==> config.mk <==
export PLATFORM = ihp-sg13g2
export DESIGN_NAME = cpu_rom_checksum
export DESIGN_NICKNAME = d
export VERILOG_FILES = /design/src/rtl/cpu_rom_checksum.sv
export SDC_FILE = /design/constraint.sdc
export NUM_CORES = 1
export LEC_CHECK = 0
export BUFFER_PORTS_ARGS = -buffer_cell sg13g2_buf_4
export CAP_MARGIN = 20
export CORE_UTILIZATION = 35
export DETAILED_ROUTE_END_ITERATION = 10
export PLACE_DENSITY = 0.62
export SKIP_LAST_GASP = 1
export SYNTH_ARGS = -nofsm -noshare
export SYNTH_HDL_FRONTEND = slang
export SYNTH_SLANG_ARGS = --single-unit
==> constraint.sdc <==
create_clock -name CLK -period 2.6 [get_ports CLK]
set_input_delay 0 -clock CLK [delete_from_list [all_inputs] [get_ports CLK]]
set_output_delay 0 -clock CLK [all_outputs]
set_load 0.005 [all_outputs]
==> src/rtl/cpu_rom_checksum.sv <==
// Walks six 4 KiB program ROMs one byte at a time and reports a modulo-256 checksum per ROM.
// The bus sequence for each byte is ADDR (enable low), RD (read strobe low), then ACC.
module cpu_rom_checksum #(
  parameter int unsigned ACCESS_CYCLES = 3
) (
  input  logic       CLK,
  input  logic       RST_AL,
  input  logic       START,
  input  logic       D0,
  input  logic       D1,
  input  logic       D2,
  input  logic       D3,
  input  logic       D4,
  input  logic       D5,
  input  logic       D6,
  input  logic       D7,
  output logic       A0,
  output logic       A1,
  output logic       A2,
  output logic       A3,
  output logic       A4,
  output logic       A5,
  output logic       A6,
  output logic       A7,
  output logic       A8,
  output logic       A9,
  output logic       A10,
  output logic       A11,
  output logic       ROM0_AL,
  output logic       ROM1_AL,
  output logic       ROM2_AL,
  output logic       ROM3_AL,
  output logic       ROM4_AL,
  output logic       ROM5_AL,
  output logic       MR_AL,
  output logic       BUSY,
  output logic       SUM_VALID,
  output logic [2:0] SUM_IDX,
  output logic [7:0] SUM,
  output logic       DONE
);

  localparam logic [2:0] StIdle   = 3'd0;
  localparam logic [2:0] StAddr   = 3'd1;
  localparam logic [2:0] StRd     = 3'd2;
  localparam logic [2:0] StAcc    = 3'd3;
  localparam logic [2:0] StReport = 3'd4;
  localparam logic [2:0] StFin    = 3'd5;

  localparam logic [3:0] RdLast = 4'(ACCESS_CYCLES - 1);

  logic [2:0]  state_q, state_d;
  logic [11:0] addr_q, addr_d;
  logic [2:0]  idx_q, idx_d;
  logic [7:0]  acc_q, acc_d;
  logic [7:0]  byte_q, byte_d;
  logic [3:0]  cnt_q, cnt_d;
  logic [7:0]  sum_q, sum_d;
  logic [2:0]  sum_idx_q, sum_idx_d;
  logic [7:0]  din;
  logic [5:0]  en_n;
  logic        sel;

  assign din = {D7, D6, D5, D4, D3, D2, D1, D0};

  always_comb begin
    state_d   = state_q;
    addr_d    = addr_q;
    idx_d     = idx_q;
    acc_d     = acc_q;
    byte_d    = byte_q;
    cnt_d     = cnt_q;
    sum_d     = sum_q;
    sum_idx_d = sum_idx_q;
    case (state_q)
      StIdle: begin
        if (START) begin
          addr_d  = 12'h000;
          idx_d   = 3'd0;
          acc_d   = 8'h00;
          state_d = StAddr;
        end
      end
      StAddr: begin
        cnt_d   = 4'd0;
        state_d = StRd;
      end
      StRd: begin
        // The byte is captured on the edge that closes the final strobe cycle.
        if (cnt_q == RdLast) begin
          byte_d  = din;
          state_d = StAcc;
        end else begin
          cnt_d = cnt_q + 4'd1;
        end
      end
      StAcc: begin
        acc_d = acc_q + byte_q;
        if (addr_q == 12'hFFF) begin
          sum_d     = acc_q + byte_q;
          sum_idx_d = idx_q;
          state_d   = StReport;
        end else begin
          addr_d  = addr_q + 12'd1;
          state_d = StAddr;
        end
      end
      StReport: begin
        acc_d  = 8'h00;
        addr_d = 12'h000;
        if (idx_q == 3'd5) begin
          state_d = StFin;
        end else begin
          idx_d   = idx_q + 3'd1;
          state_d = StAddr;
        end
      end
      StFin:   state_d = StIdle;
      default: state_d = StIdle;
    endcase
  end

  always_ff @(posedge CLK) begin
    if (!RST_AL) begin
      state_q   <= StIdle;
      addr_q    <= 12'h000;
      idx_q     <= 3'd0;
      acc_q     <= 8'h00;
      byte_q    <= 8'h00;
      cnt_q     <= 4'd0;
      sum_q     <= 8'h00;
      sum_idx_q <= 3'd0;
    end else begin
      state_q   <= state_d;
      addr_q    <= addr_d;
      idx_q     <= idx_d;
      acc_q     <= acc_d;
      byte_q    <= byte_d;
      cnt_q     <= cnt_d;
      sum_q     <= sum_d;
      sum_idx_q <= sum_idx_d;
    end
  end

  // Chip enable spans ADDR and RD only, so the address may move during ACC.
  assign sel = (state_q == StAddr) || (state_q == StRd);

  always_comb begin
    en_n = 6'h3F;
    for (int i = 0; i < 6; i++) begin
      en_n[i] = !(sel && (idx_q == 3'(i)));
    end
  end

  assign {A11, A10, A9, A8, A7, A6, A5, A4, A3, A2, A1, A0} = addr_q;
  assign {ROM5_AL, ROM4_AL, ROM3_AL, ROM2_AL, ROM1_AL, ROM0_AL} = en_n;

  assign MR_AL     = (state_q != StRd);
  assign BUSY      = (state_q != StIdle);
  assign SUM_VALID = (state_q == StReport);
  assign DONE      = (state_q == StFin);
  assign SUM       = sum_q;
  assign SUM_IDX   = sum_idx_q;

endmodule

==> ihp-sg13g2_excerpts/config.mk <==
# From ihp-sg13g2/config.mk (excerpt)
# A value set with ?= is a default, which the design's own settings replace.
export DONT_USE_CELLS += \
sg13g2_lgcp_1 \
sg13g2_sighold \
sg13g2_slgcp_1 \
sg13g2_dfrbp_2
export CORE_MARGIN ?= 17.5
export PLACE_DENSITY ?= 0.65
export MIN_ROUTING_LAYER    ?= Metal2
export MAX_ROUTING_LAYER    ?= Metal5
==> ihp-sg13g2_excerpts/tech.lef <==
# From ihp-sg13g2/lef/sg13g2_tech.lef (excerpt)
LAYER Metal2
  TYPE ROUTING ;
  DIRECTION VERTICAL ;
  PITCH 0.48 ;
  WIDTH 0.20 ;
END Metal2
LAYER Metal3
  TYPE ROUTING ;
  DIRECTION HORIZONTAL ;
  PITCH 0.42 ;
  WIDTH 0.20 ;
END Metal3
LAYER Metal4
  TYPE ROUTING ;
  DIRECTION VERTICAL ;
  PITCH 0.48 ;
  WIDTH 0.20 ;
END Metal4
LAYER Metal5
  TYPE ROUTING ;
  DIRECTION HORIZONTAL ;
  PITCH 0.42 ;
  WIDTH 0.20 ;
END Metal5
# From ihp-sg13g2/lef/sg13g2_stdcell.lef (excerpt)
SITE CoreSite
  CLASS CORE ;
  SIZE 0.48 BY 3.78 ;
END CoreSite
==> ihp-sg13g2_excerpts/setRC.tcl <==
# From ihp-sg13g2/setRC.tcl (excerpt)
# Resistance in kohm and capacitance in pF, per um of wire. Final timing uses extracted values instead.
set_layer_rc -layer Metal2 -resistance 2.53519E-03 -capacitance 1.69121E-04
set_layer_rc -layer Metal3 -resistance 1.54329E-03 -capacitance 1.82832E-04
set_layer_rc -layer Metal4 -resistance 6.31424E-04 -capacitance 1.66454E-04
set_layer_rc -layer Metal5 -resistance 6.84051E-04 -capacitance 8.57431E-05
set_wire_rc -signal -resistance 2.07259E-03 -capacitance 1.73072E-04
set_wire_rc -clock -resistance 2.48603E-03 -capacitance 1.44812E-04
==> ihp-sg13g2_excerpts/cells.lib <==
/* Excerpt of the cell library that the flow read, with its values unchanged. It holds, for a
   selection of cell families, the type with the most instances after synthesis of run 1. Some cells
   of the worst setup path after synthesis of run 1 are included. Some of that path's arcs have
   their delay table, with only the index points near the path's slews and loads. Where several
   tables fit an arc's edges, the slowest sets its delay; tables that set no delay on this path are
   left out. The other tables are samples, cut to their first index points. Everything else is left
   out. */
/* ihp-sg13g2/lib/sg13g2_stdcell_typ_1p20V_25C.lib */
library (sg13g2_stdcell_typ_1p20V_25C) {
  delay_model : table_lookup;
  capacitive_load_unit (1,pf);
  leakage_power_unit : "1pW";
  time_unit : "1ns";
  voltage_unit : "1V";
  input_threshold_pct_fall : 50;
  input_threshold_pct_rise : 50;
  nom_temperature : 25;
  nom_voltage : 1.2;
  output_threshold_pct_fall : 50;
  output_threshold_pct_rise : 50;
  slew_lower_threshold_pct_fall : 20;
  slew_lower_threshold_pct_rise : 20;
  slew_upper_threshold_pct_fall : 80;
  slew_upper_threshold_pct_rise : 80;
  operating_conditions (sg13g2_stdcell_typ_1p20V_25C) {
    process : 1;
    temperature : 25;
    voltage : 1.2;
  }
  power_lut_template (POWER_7x7ds1) {
    variable_1 : input_transition_time;
    variable_2 : total_output_net_capacitance;
  }
  lu_table_template (TIMING_DELAY_7x7ds1) {
    variable_1 : input_net_transition;
    variable_2 : total_output_net_capacitance;
  }
  power_lut_template (passive_POWER_7x1ds1) {
    variable_1 : input_transition_time;
  }
  cell (sg13g2_a22oi_1) {
    area : 10.8486;
    pin (Y) {
      direction : "output";
      function : "!((A1*A2)+(B1*B2))";
      max_capacitance : 0.3;
      timing () {
        related_pin : "A1";
        timing_sense : negative_unate;
        timing_type : combinational;
        when : "(A2 * B1)";
        cell_fall (TIMING_DELAY_7x7ds1) {
          index_1 ("0.0186, 0.0966, 0.174");
          index_2 ("0.001, 0.0234");
          values ( \
            "0.0444888, 0.13967", \
            "0.0760862, 0.181709", \
            "0.0964667, 0.219119" \
          );
        }
      }
    }
    pin (A1) {
      direction : "input";
      capacitance : 0.00310361;
    }
    pin (A2) {
      direction : "input";
      capacitance : 0.00309569;
    }
    pin (B1) {
      direction : "input";
      capacitance : 0.00303787;
    }
    pin (B2) {
      direction : "input";
      capacitance : 0.00301539;
    }
  }
  cell (sg13g2_and2_1) {
    area : 9.072;
    pin (X) {
      direction : "output";
      function : "(A*B)";
      max_capacitance : 0.3;
      timing () {
        related_pin : "A";
        timing_sense : positive_unate;
        timing_type : combinational;
        cell_rise (TIMING_DELAY_7x7ds1) {
          index_1 ("0.0966, 0.174");
          index_2 ("0.001, 0.0234, 0.039");
          values ( \
            "0.0984872, 0.168245, 0.211872", \
            "0.119611, 0.190195, 0.234048" \
          );
        }
      }
    }
    pin (A) {
      direction : "input";
      capacitance : 0.00254256;
    }
    pin (B) {
      direction : "input";
      capacitance : 0.00253612;
    }
  }
  cell (sg13g2_dfrbpq_1) {
    area : 48.9888;
    cell_leakage_power : 510.516;
    pin (Q) {
      direction : "output";
      function : "IQ";
      max_capacitance : 0.3;
      timing () {
        related_pin : "CLK";
        timing_sense : non_unate;
        timing_type : rising_edge;
        cell_rise (TIMING_DELAY_7x7ds1) {
          index_1 ("0.0186, 0.0966");
          index_2 ("0.001, 0.0234");
          values ( \
            "0.156312, 0.221556", \
            "0.193883, 0.259702" \
          );
        }
      }
    }
    pin (CLK) {
      direction : "input";
      capacitance : 0.00276968;
      internal_power () {
        rise_power (passive_POWER_7x1ds1) {
          index_1 ("0.0186, 0.0966");
          values ( \
            "0.0110468, 0.0106605" \
          );
        }
      }
    }
    pin (D) {
      direction : "input";
      capacitance : 0.00141962;
    }
    pin (RESET_B) {
      direction : "input";
      capacitance : 0.00508666;
    }
    ff (IQ,IQN) {
      clear : "RESET_B'";
      clocked_on : "CLK";
      next_state : "D";
    }
  }
  cell (sg13g2_nand2_1) {
    area : 7.2576;
    cell_leakage_power : 81.2456;
    pin (Y) {
      direction : "output";
      function : "!(A*B)";
      max_capacitance : 0.3;
      internal_power () {
        related_pin : "B";
        rise_power (POWER_7x7ds1) {
          index_1 ("0.0186, 0.0966, 0.174");
          index_2 ("0.001, 0.0234, 0.039");
          values ( \
            "0.00191815, 0.00206323, 0.00203896", \
            "0.00176814, 0.00192937, 0.00193448", \
            "0.00188254, 0.00186873, 0.00190522" \
          );
        }
      }
    }
    pin (A) {
      direction : "input";
      capacitance : 0.00288593;
    }
    pin (B) {
      direction : "input";
      capacitance : 0.00297812;
    }
  }
  cell (sg13g2_nor2_1) {
    area : 7.2576;
    cell_leakage_power : 82.9235;
    pin (Y) {
      direction : "output";
      function : "!(A+B)";
      max_capacitance : 0.3;
    }
    pin (A) {
      direction : "input";
      capacitance : 0.00304068;
    }
    pin (B) {
      direction : "input";
      capacitance : 0.00291906;
    }
  }
  cell (sg13g2_xnor2_1) {
    area : 14.5152;
    pin (Y) {
      direction : "output";
      function : "!(A^B)";
      max_capacitance : 0.3;
      timing () {
        related_pin : "B";
        timing_sense : non_unate;
        timing_type : combinational;
        cell_fall (TIMING_DELAY_7x7ds1) {
          index_1 ("0.0186, 0.0966, 0.174");
          index_2 ("0.001, 0.0234");
          values ( \
            "0.0417193, 0.137047", \
            "0.0675306, 0.173567", \
            "0.0833229, 0.204682" \
          );
        }
      }
    }
    pin (A) {
      direction : "input";
      capacitance : 0.00562179;
    }
    pin (B) {
      direction : "input";
      capacitance : 0.00508831;
    }
  }
}
After elaboration in Yosys (flattened, before gate mapping)
Index checks and enable logic that the tools add are counted.
W data, S select, Z words.
{ "totals": {"regBits": 49, "input_bits": 11, "output_inout_bits": 33, "word_cells": 71} }
{ "op_classes": {"add_sub_neg": 4, "n_eq_ne": 18, "mux": 15, "reduce_logical": 26} }
{ "op_table": {"columns": ["operator", "n"], "rows": [
  ["$pmux W12 S3", 1],
  ["$mux W12", 2],
  ["$pmux W8 S3", 1],
  ["$mux W3", 6],
  ["$pmux W3 S5", 1],
  ["$add A12 B1 Y12 const B", 1],
  ["$eq A12 B12 Y1 const B", 1],
  ["$eq A3 B2 Y1 const B", 4],
  ["$eq A3 B3 Y1 const B", 4],
  ["$ne A2 B2 Y1 const B", 5],
  ["$reduce_and A2 Y1", 5],
  ["$add A8 B8 Y8", 1],
  ["$mux W8", 1],
  ["$pmux W4 S2", 1],
  ["$eq A3 B1 Y1 const B", 2],
  ["$logic_and A1 B1 Y1", 6],
  ["$logic_not A1 Y1", 6],
  ["$logic_not A3 Y1", 2],
  ["$pmux W3 S2", 1],
  ["$reduce_and A3 Y1", 2],
  ["$reduce_bool A3 Y1", 2],
  ["$add A4 B1 Y4 const B", 1],
  ["$eq A4 B2 Y1 const B", 1],
  ["$mux W4", 1],
  ["4 further kinds", 5]
]} }

Depth between registers and ports, before layout
Gate-level depths: netlist of run 1.
{ "logic_depth": {"word_depth": 4, "depth_mapped": 9} }

Least setup slack after synthesis of run 1
No wires, ideal clock.
{ "synth_path": {"path_type": "reg-to-reg", "from": "register byte_q[0]", "to": "register acc_q[6]", "t_arrival_ps": 1214, "t_required_ps": 2462, "slack_ps": 1248, "path_stages_with_launch": 9, "period_less_slack_ps": 1352, "cell_sequence": "dfrbpq_1 -> a22oi_1 -> o21ai_1 -> a21oi_1 -> o21ai_1 -> and2_1 -> xnor2_1 -> nand2b_1 -> a221oi_1"} }
{ "synth_between": {"elab_chain_cells": 2} }
{ "synth_rtl": {"columns": ["item", "line_no", "source"], "rows": [
  ["start: declaration", "56", "logic [7:0] byte_q, byte_d;"],
  ["start signal: assignment", "138", "byte_q <= byte_d;"],
  ["$add A8 B8 Y8", "98", "acc_d = acc_q + byte_q;"],
  ["$pmux W8 S3", "75", "case (state_q)"],
  ["end signal: assignment", "128", "acc_q <= 8'h00;"],
  ["end signal: assignment", "137", "acc_q <= acc_d;"],
  ["end: declaration", "55", "logic [7:0] acc_q, acc_d;"]
]} }
No other way between the ends.
A chain may end at the register's enable or synchronous reset.

Worst setup path in the final report of run 1
{ "layout_path": {"from": "register addr_q[4]", "to": "register sum_idx_q[2] (netlist: SUM_IDX[2])"} }
{ "layout_between": {"elab_chain_cells": 2} }
{ "layout_rtl": {"columns": ["item", "line_no", "source"], "rows": [
  ["start: declaration", "53", "logic [11:0] addr_q, addr_d;"],
  ["start signal: assignment", "135", "addr_q <= addr_d;"],
  ["$eq A12 B12 Y1", "99", "if (addr_q == 12'hFFF) begin"],
  ["$reduce_and A2 Y1 (no source line)", null, null],
  ["end signal: assignment", "141", "sum_idx_q <= sum_idx_d;"],
  ["end: declaration", "59", "logic [2:0] sum_idx_q, sum_idx_d;"]
]} }
No other way between the ends.

Cells and area after synthesis of run 1, for the excerpt's cell types
{ "synth_cell_usage": {"columns": ["cell_type", "n", "total_area_um2"], "rows": [
  ["dfrbpq_1", 49, 2400.5],
  ["nand2_1", 43, 312.1],
  ["nor2_1", 41, 297.6],
  ["a22oi_1", 12, 130.2],
  ["xnor2_1", 10, 145.2],
  ["and2_1", 10, 90.7],
  ["other types (23)", 177, 1698.3],
  ["total", 342, 5074.4]
]} }

Cell delays on the worst setup path before layout of run 1
No wires, ideal clock.
{ "synth_path_start": {"path_type": "reg-to-reg", "launch_clk_at_ns": 0.0000} }
{ "synth_arcs": {"columns": ["cell_type", "pins", "edge_in_out", "in_slew_ns", "fanout", "load_cap_pF", "cell_delay_ns", "t_out_ns"], "rows": [
  ["dfrbpq_1", "CLK to Q", "rise to rise", 0.0000, 6, 0.0179, 0.1965, 0.1965],
  ["a22oi_1", "A1 to Y", "rise to fall", 0.0821, 2, 0.0064, 0.0950, 0.2914],
  ["o21ai_1", "A1 to Y", "fall to rise", 0.0720, 5, 0.0147, 0.1842, 0.4756],
  ["a21oi_1", "A2 to Y", "rise to fall", 0.1808, 2, 0.0064, 0.1207, 0.5963],
  ["o21ai_1", "A1 to Y", "fall to rise", 0.0750, 4, 0.0114, 0.1618, 0.7581],
  ["and2_1", "A to X", "rise to rise", 0.1526, 2, 0.0082, 0.1365, 0.8946],
  ["xnor2_1", "B to Y", "rise to fall", 0.0505, 3, 0.0101, 0.0929, 0.9875],
  ["nand2b_1", "A_N to Y", "fall to fall", 0.0814, 1, 0.0030, 0.0970, 1.0845],
  ["a221oi_1", "A2 to Y", "fall to rise", 0.0378, 1, 0.0014, 0.1297, 1.2142]
]} }
{ "synth_capture": {"t_arrival_ns": 1.2142, "t_required_ns": 2.4619, "slack_ns": 1.2477} }

==> summary.md, run 1 <==
| Metric | Value |
|---|---|
| H-tree lvl count | 3 |
| Number of max-fanout violations in the final report | 0 |
| Share of cells above drive strength 1 | 0.1196 |
| Drt drc | 0 |
| Sum Neg Setup Slack | 0 ns |
| Die area | 0.02415 mm^2 |
| Final Skew | 0.005103 ns |
| Starting density of the core | 0.3609 |
| I/O Buffers | 43 |
| First-pass GRT wire length | 15660 um |
| Arr. time, crit path | 1.72 ns |
| Post-Route WL | 9661 um |
| Count of cell types in the netlist | 29 |
| Gp weighted congestion | 0.4976 |
| Sequential element share of the synthesized area | 0.4730 |
| Crit path max fanout | 7 |
| Metal4 wire length | 247 um |
| Slew Limit Fails | 0 |
| Core Box Area | 0.01406 mm^2 |
| Antenna cells | 0 |
| Final Cycle Share | 0.6203 |
| Yosys reg bits | 49 |
| Top Layer Used | Metal4 |
| Cell Area, Synth | 0.005075 mm^2 |
| DR iter-0 viols | 104 |
| DR vias/cell | 5.509 |
| Min Tclk post-route | 1.613 ns |
| XOR/XNOR share of the synthesized area | 0.05435 |
| CP Launch Point | addr_q[4] |
| ANT nets after route | 0 |
| Hold path startpoint | SUM_IDX[1] |
| NumNets Final | 466 |
| Simple-Gate Fraction of Synth Area | 0.2607 |
| CTS Buffer Depth | 2 |
| CTS-repair resized insts | 0 |
| CP Cell Sequence | nand4_1, nor3_2, and3_1, and4_1, buf_1, nand2_1, a21oi_1 |
| CP Capture Type | flop |
| Crit path max-delay family | simple AND/OR/NAND/NOR gates |
| Req. time, crit path | 2.71 ns |
| Multiplexer share of the synthesized area | 0.007151 |
| WL per Instance | 21.00 um |
| Crit-path slowest cell | and4_1 |
| Synth Instances | 342 |
| Worst Max-Slew Pin Slew | 0.2583 ns |
| Peak Freq | 620.0 MHz |
| Wire length on Metal2 | 4835 um |
| GRT Total Usage | 0.05667 |
| Synth top area share | 0.4730 |
| Drt pass-1 iters | 4 |
| Leak Pwr | 501.7 nW |
| Power density cells | 225.5 mW/mm^2 |
| Vias in the first global route | 2563 |
| Grt total ovfl | 0 |
| Placed Instances | 434 |
| R2R Path Start | addr_q[4] |
| Main combinational cell family by area after synthesis | simple AND/OR/NAND/NOR gates |
| WL Metal3 | 4577 um |
| RSZ-0062 raised after global routing | no |
| Die height | 155.4 um |
| Startpoint Class | flop |
| Vias | 2534 |
| Crit-path max cell delay | 0.29 ns |
| Fin cells | 460 |
| Maxcap violations | 0 |
| Worst-Skew Late Latency | 0.24 ns |
| Std-Cell Rows | 31 |
| Worst min-delay path class | reg2reg |
| Area leader, netlist | dfrbpq_1 |
| Yosys warns | 1 |
| Commonest non-fill, non-tap cell in the layout | buf_4 |
| Num ports | 44 |
| Max VDD drop | 0.001759 V |
| Initial antenna violation count | 0 |
| Clk sink count | 49 |
| Largest net degree at the start of global routing | 9 |
| Clk slew on worst S/H paths | 0.05 ns |
| TritonCTS buffer count | 9 |
| Critical path buffers and inverters | 1 |
| Synthesized area per cell | 14.84 um^2 |
| Clock root cell | buf_4 |
| Outcome | finished clean |
| Top cells by area, synth | dfrbpq_1 47%, a21oi_1 7.0%, nand2_1 6.1%, nor2_1 5.9%, o21ai_1 4.1% |
| Endpoints failing setup | 0 |
| Dpl hpwl | 7647 um |
| Area delta synth->final | 25.74% |
| Dpl ws | 0.9810 ns |
| Tap cells | 0 |
| CP Class | reg2reg |
| Chip Width | 155.4 um |
| Slew HR | 0.8970 |
| Worst setup margin | 0.9872 ns |
| Most frequent cells in the layout | 52 x buf_4, 49 x dfrbpq_1, 49 x tiehi |
| Final Hold Violating Endpoints | 0 |
| Post-synthesis compound-gate area fraction | 0.1658 |
| TritonCTS clock tree | done |
==> report_power, final <==
part / internal [W] / total (W) / switching, W
logic: 0.0000423 / 0.0000988 / 0.0000565
clock network: 0.000136 / 0.000313 / 0.000176
registers: 0.00102 / 0.00103 / 0.00000507
total: 0.00120 / 0.00144 / 0.000238
==> per-stage QoR <==
stage	instance area [um^2]	util	total power, W	hold WS (ns)
2_1_floorplan	5423	-	0.001096	0.08461
3_3_place_gp	6049	0.4302	0.001132	0.1712
3_5_place_dp	6049	0.4302	0.001132	0.1764
4_1_cts	6381	0.4538	0.001454	0.2982
5_1_grt	6381	0.4538	0.001494	0.2968
6_report	6381	0.4538	0.001439	0.3013
==> worst register-to-register path, stage by stage, from the launching register on <==
cell and delay, ns:
dfrbpq_1 0.24, nand4_1 0.19, nor3_2 0.19, and3_1 0.20
and4_1 0.29, buf_1 0.21, nand2_1 0.09, a21oi_1 0.08
==> layout make-up <==
type                    instances  area [um^2]
repair buffers                 69        903.6
clock inverters                 7        38.10
flip-flops and latches         49         2400
tie cells                      49        355.6
clock buffers                   9        130.6
fillers                       891         7680
inverters                      14        76.20
multi-input cells             263         2477
==> kinds of logic (layout without fill, tap and decap cells) <==
group | after synthesis | count (layout)
AO/OA/AOI/OAI | 85 | 85
AND/OR/NAND/NOR | 157 | 157
other | 1 | 49
XOR/XNOR | 19 | 19
buffers and inverters | 29 | 99
multiplexers | 2 | 2
flip-flops | 49 | 49
==> worst paths after layout <==
kind | end | slack (ns) | cells after the start
worst max-delay path | SUM_IDX[2] | 0.99 | 7
worst max register to register | SUM_IDX[2] | 0.99 | 7
worst min-delay path | SUM_IDX[1] | 0.30 | 2
worst min register to register | SUM_IDX[1] | 0.30 | 2
==> registers in the layout, summed over array words and instances, names as in the netlist <==
name,cells
addr_q,12
acc_q,8
cnt_q,4
SUM,8
idx_q,3
byte_q,8
SUM_IDX,3
state_q,3
==> synth_stat cells <==
library cell,n
and2_1,10
nor2_1,41
inv_1,14
mux2_1,2
a22oi_1,12
nor2b_1,9
nor4_1,2
xnor2_1,10
tiehi,1
a21oi_2,1
or2_1,2
and4_1,2
a21o_1,6
buf_2,3
nor2_2,1
nor3_2,1
buf_1,12
xor2_1,9
nand4_1,5
a221oi_1,4
nand2b_1,15
a21oi_1,39
dfrbpq_1,49
nor3_1,12
nand2_1,43
and3_1,2
nand3b_1,3
o21ai_1,23
nand3_1,9
==> layer usage <==
layer,vias to the layer above,GRT usage
Metal1,1388,-
Metal2,1095,0.1323
Metal3,51,0.09790
Metal4,0,0
Metal5,-,0
==> repair_timing <==
action                                 in CTS  in global routing
hold buffers                               10                  0
setup buffers                               0                  0
endpoints found under the hold margin      17                  0
Note: power is estimated with default switching activity, not from simulation.
==> run 2: changes to the inputs <==
Settings changed: ABC_AREA set to 1.
Clock period 2.6 ns to 1.5 ns, I/O delays scaled along.
==> summary.md, run 2 <==
| Metric | Value |
|---|---|
| Outcome | finished, violations left |
| Failing checks | negative setup slack |
| H-tree lvl count | 3 |
| Grt total ovfl | 0 |
| Vias in the first global route | 2382 |
| CP Class | reg2reg |
| Slew Limit Fails | 0 |
| Sw Ratio | 0.2130 |
| RSZ-0062 raised after global routing | yes |
| Startpoint Class | flop |
| Final Cycle Share | 1.085 |
| TritonCTS buffer count | 9 |
| Area after DPL | 0.005779 mm^2 |
| Min Tclk post-route | 1.628 ns |
| CP Launch Point | addr_q[1] |
| Fin cells | 463 |
| Most frequent cells in the layout | 52 x buf_4, 49 x tiehi, 46 x dfrbpq_1 |
| ANT nets after route | 0 |
| Worst-Skew Late Latency | 0.23 ns |
| Power density cells | 452.0 mW/mm^2 |
| Commonest non-fill, non-tap cell in the layout | buf_4 |
| Share of cells above drive strength 1 | 0.2246 |
| Drt pass-1 iters | 4 |
| TritonCTS clock tree | done |
| Clk slew on worst S/H paths | 0.05 ns |
| Dpl ws | -0.05490 ns |
| Max VDD drop | 0.01001 V |
| Maxcap violations | 0 |
| Initial antenna violation count | 0 |
| Antenna cells | 0 |
| Most frequent cell after synthesis | nand2_1 |
| Clock Power Share | 0.186 |
| R2R Path Start | addr_q[1] |
| Chip Width | 149.5 um |
| Yosys reg bits | 49 |
| Final Hold Violating Endpoints | 0 |
| R2R Setup Slk | -0.13 ns |
| Std-Cell Rows | 29 |
| Req. time, crit path | 1.62 ns |
| Seq pwr share | 0.639 |
| Final Skew | 0.003992 ns |
| Clk sink count | 49 |
| Area delta synth->final | 38.70% |
| Psw | 0.0006129 W |
| Post-synth top cells | 53 x nand2_1, 49 x dfrbpq_1, 47 x a21oi_1, 38 x inv_1, 23 x o21ai_1 |
| Sequential element share of the synthesized area | 0.5229 |
| Reg-to-reg endpoint | SUM_IDX[0] |
| Top cells by area, synth | dfrbpq_1 52%, a21oi_1 9.3%, nand2_1 8.4%, o21ai_1 4.5%, inv_1 4.5% |
| Endpoints failing setup | 23 |
| Post-Route WL | 8935 um |
| FILL cells | 732 |
| DR vias/cell | 5.153 |
| Reg with most FFs | addr_q |
| Die height | 149.5 um |
| Worst Max-Slew Pin Slew | 0.2757 ns |
| I/O Buffers | 43 |
| GRT Total Usage | 0.05644 |
| Drt drc | 0 |
| Slew HR | 0.8900 |
| Yosys warns | 1 |
| Crit path max fanout | 8 |
| Arr. time, crit path | 1.74 ns |
| Post-route cell area | 0.006367 mm^2 |
| Synth top area share | 0.5229 |
| Crit path to | SUM_IDX[0] |
| DR iter-0 viols | 130 |
| Placed Instances | 418 |
| Worst min-delay path class | in2reg |
| Vias | 2386 |
| Starting density of the core | 0.3666 |
| Synthesized area per cell | 14.90 um^2 |
| Int Pwr | 0.002265 W |
| Largest net degree at the start of global routing | 9 |
| Core Box Area | 0.01252 mm^2 |
| NumNets Final | 469 |
| WL per Instance | 19.30 um |
| Die area | 0.02236 mm^2 |
| Max reg flops | 12 |
| Tap cells | 0 |
| Leak Pwr | 417.7 nW |
| CTS Buffer Depth | 2 |
| Synth Instances | 308 |
| Area leader, netlist | dfrbpq_1 |
| Cell Area, Synth | 0.004590 mm^2 |
| Num ports | 44 |
| Worst setup margin | -0.1279 ns |
| Hold Worst Slack | 0.09648 ns |
| Number of max-fanout violations in the final report | 0 |
| Worst R2R Path Depth | 17 |
| Sum Neg Setup Slack | -2.458 ns |
| Comb pwr share | 0.176 |
| CP Capture Type | flop |
| Peak Freq | 614.3 MHz |
| Dpl hpwl | 6558 um |
| Count of cell types in the netlist | 28 |
| Clock root cell | buf_4 |
| Gp weighted congestion | 0.4849 |
| Most used DFF post-synth | dfrbpq_1 |
| First-pass GRT wire length | 14420 um |
[run 2: area by class of cell]
type / instances / area, um^2 / share of cell area
multi-input combinational: 209 / 1990 / 0.3126
inverter: 41 / 244.9 / 0.03847
clock inverter: 7 / 38.10 / 0.005985
tie: 49 / 355.6 / 0.05586
timing repair buffer: 99 / 1201 / 0.1887
clock buffer: 9 / 130.6 / 0.02052
sequential: 49 / 2406 / 0.3779
[run 2: timing repair]
action,in CTS,in global routing
endpoints found under the hold margin,11,0
setup buffers,15,9
pin swaps,5,9
setup endpoints to repair,20,26
gates resized for setup,3,22
hold buffers,9,0
[run 2: layer usage]
layer	vias to the layer above	global-route usage	wire length [um]
Metal5	-	0	0
Metal1	1301	-	-
Metal4	0	0.002055	302
Metal3	55	0.09223	4107
Metal2	1030	0.1363	4526
[run 2: critical path, stage by stage, from the launching register on]
cell      delay (ns)
dfrbpq_2        0.19
nand3_1         0.09
buf_1           0.10
nor2_2          0.07
nand2_2         0.07
nor2_2          0.08
nand2_2         0.06
inv_2           0.04
nand2_2         0.05
inv_2           0.05
nand2_2         0.06
nor2b_2         0.07
nand2_2         0.06
nor3_2          0.15
buf_2           0.15
inv_8           0.05
o21ai_1         0.11
a21oi_2         0.05
[run 2: per-stage QoR]
step	power, W	util
after global placement	0.002300	0.4615
after detailed placement	0.002301	0.4615
final	0.002878	0.5084
after CTS	0.002850	0.4958
after floorplan	0.002098	-
after global routing	0.003008	0.5084
[run 2: how the worst min path moves through the flow]
stage / to / slack [ns] / start / cells after the start
after floorplan: byte_q[0] / 0.14 / D0 / 2
after global placement: SUM[6] / 0.19 / RST_AL / 3
after detailed placement: SUM[7] / 0.19 / RST_AL / 3
after CTS: state_q[0] / 0.09 / START / 4
after global routing: state_q[0] / 0.1 / START / 4
final: state_q[0] / 0.1 / START / 4
[run 2: logic make-up after synthesis]
logic type	share of synthesized area
other	0.001581
buffers and inverters	0.06403
AO/OA/AOI/OAI	0.1439
flip-flops	0.5229
XOR/XNOR	0.03478
AND/OR/NAND/NOR	0.2328
[run 2: power groups by stage]
stage / Clock, W / Sequential [W] / Combinational, W
2_1_floorplan: 0 / 0.00186 / 0.000239
3_3_place_gp: 0 / 0.00186 / 0.000438
3_5_place_dp: 0 / 0.00186 / 0.000438
4_1_cts: 0.000555 / 0.00184 / 0.000459
5_1_grt: 0.000604 / 0.00184 / 0.000565
6_report: 0.000535 / 0.00184 / 0.000505
==> run 3: changes to the inputs <==
Settings changed: PLACE_DENSITY 0.62 to not set.
==> summary.md, run 3 (synthesis results as in run 2) <==
| Metric | Value |
|---|---|
| Drt pass-1 iters | 4 |
| Slew Limit Fails | 0 |
| CTS Buffer Depth | 2 |
| Area delta synth->final | 43.99% |
| Num ports | 44 |
| DR iter-0 viols | 177 |
| Antenna cells | 0 |
| First-pass GRT wire length | 15280 um |
| Die height | 149.5 um |
| Vias | 2526 |
| Commonest non-fill, non-tap cell in the layout | buf_1 |
| Clock root cell | buf_4 |
| Maxcap violations | 0 |
| Endpoints failing setup | 25 |
| Leak Pwr | 403.8 nW |
| Clk slew on worst S/H paths | 0.05 ns |
| Die area | 0.02236 mm^2 |
| Worst Max-Slew Pin Slew | 0.2698 ns |
| DR vias/cell | 5.124 |
| Min Tclk post-route | 1.728 ns |
| Final Cycle Share | 1.152 |
| Peak Freq | 578.9 MHz |
| Largest net degree at the start of global routing | 9 |
| Startpoint Class | flop |
| Starting density of the core | 0.3666 |
| Placed Instances | 419 |
| Worst min-delay path class | in2reg |
| Final Hold Violating Endpoints | 0 |
| Dpl hpwl | 6796 um |
| Drt drc | 0 |
| Max VDD drop | 0.009148 V |
| Final Skew | 0.004677 ns |
| Post-Route WL | 10010 um |
| Fin cells | 493 |
| Sum Neg Setup Slack | -4.477 ns |
| FILL cells | 723 |
| Failing checks | negative setup slack |
| Post-route cell area | 0.006610 mm^2 |
| Arr. time, crit path | 1.84 ns |
| Hold Worst Slack | 0.07898 ns |
| Reg with most FFs | addr_q |
| Area after DPL | 0.005782 mm^2 |
| H-tree lvl count | 3 |
| CP Class | reg2reg |
| Power density cells | 445.8 mW/mm^2 |
| Crit path max fanout | 5 |
| Vias in the first global route | 2425 |
| Initial antenna violation count | 0 |
| Max reg flops | 12 |
| CP Capture Type | flop |
| TritonCTS clock tree | done |
| Outcome | finished, violations left |
| Chip Width | 149.5 um |
| ANT nets after route | 0 |
| Std-Cell Rows | 29 |
| GRT Total Usage | 0.06028 |
| Worst R2R Path Depth | 17 |
| RSZ-0062 raised after global routing | yes |
| Core Box Area | 0.01252 mm^2 |
| NumNets Final | 499 |
| Req. time, crit path | 1.61 ns |
| Most frequent cells in the layout | 67 x buf_1, 54 x buf_4, 49 x tiehi |
| I/O Buffers | 43 |
| WL per Instance | 20.31 um |
| Worst-Skew Late Latency | 0.23 ns |
| Slew HR | 0.8924 |
| Share of cells above drive strength 1 | 0.2252 |
| Dpl ws | -0.08922 ns |
| Gp weighted congestion | 0.4846 |
| Tap cells | 0 |
| Number of max-fanout violations in the final report | 0 |
| Grt total ovfl | 0 |
| Hold Crit Depth | 4 |
| Clk sink count | 49 |
| Worst setup margin | -0.2276 ns |
| TritonCTS buffer count | 9 |
-- run 3: path summary, 6_finish.rpt --
check,end,startpoint,slack (ns)
setup / recovery,addr_q[8],addr_q[1],-0.23
hold / removal,state_q[0],START,0.08
hold reg to reg,byte_q[1],byte_q[1],0.31
setup reg to reg,addr_q[8],addr_q[1],-0.23
-- run 3: critical path, cell delays in order, from the launching register on --
cell and delay [ns]:
dfrbpq_2 0.19, nand3_1 0.13, nor2_2 0.11, nand2_2 0.07, nor2_2 0.08, buf_2 0.10, nand2_2 0.07, inv_2 0.06
nand2_2 0.06, inv_2 0.04, nand2_2 0.06, nor2b_2 0.07, nand2_2 0.07, nor3_2 0.13, nor2_2 0.10, buf_8 0.10
a21oi_1 0.11, nor3_2 0.07
-- run 3: layer usage --
metal   track usage  vias up  wire, um
Metal3      0.09127       53      4213
Metal1            -     1360         -
Metal4            0        0       233
Metal5            0        -         0
Metal2       0.1570     1113      5567
-- run 3: through the flow --
stage / util / power, W
after floorplan: - / 0.002098
after global placement: 0.4618 / 0.002296
after detailed placement: 0.4618 / 0.002307
after CTS: 0.5139 / 0.002896
after global routing: 0.5278 / 0.003064
final: 0.5278 / 0.002946
-- run 3: layout make-up --
type | instances | area (um^2) | share of cell area
tie cells | 49 | 355.6 | 0.05380
inverters | 41 | 235.9 | 0.03568
clock buffers | 9 | 130.6 | 0.01976
clock inverters | 7 | 38.10 | 0.005764
multi-input cells | 209 | 2018 | 0.3052
flip-flops and latches | 49 | 2408 | 0.3643
repair buffers | 129 | 1424 | 0.2155
-- run 3: where the power goes --
group          internal [W]  switching (W)  total (W)
Sequential          0.00182      0.0000239    0.00184
Clock              0.000235       0.000303   0.000539
Combinational      0.000243       0.000324   0.000568
-- run 3: timing repair --
item | 4_1_cts | 5_1_grt
hold buffers | 9 | 0
setup buffers | 44 | 9
setup endpoints to repair | 18 | 27
pin swaps | 7 | 10
gates cloned | 0 | 0
hold endpoints to repair | 11 | 0
resized for setup | 7 | 21
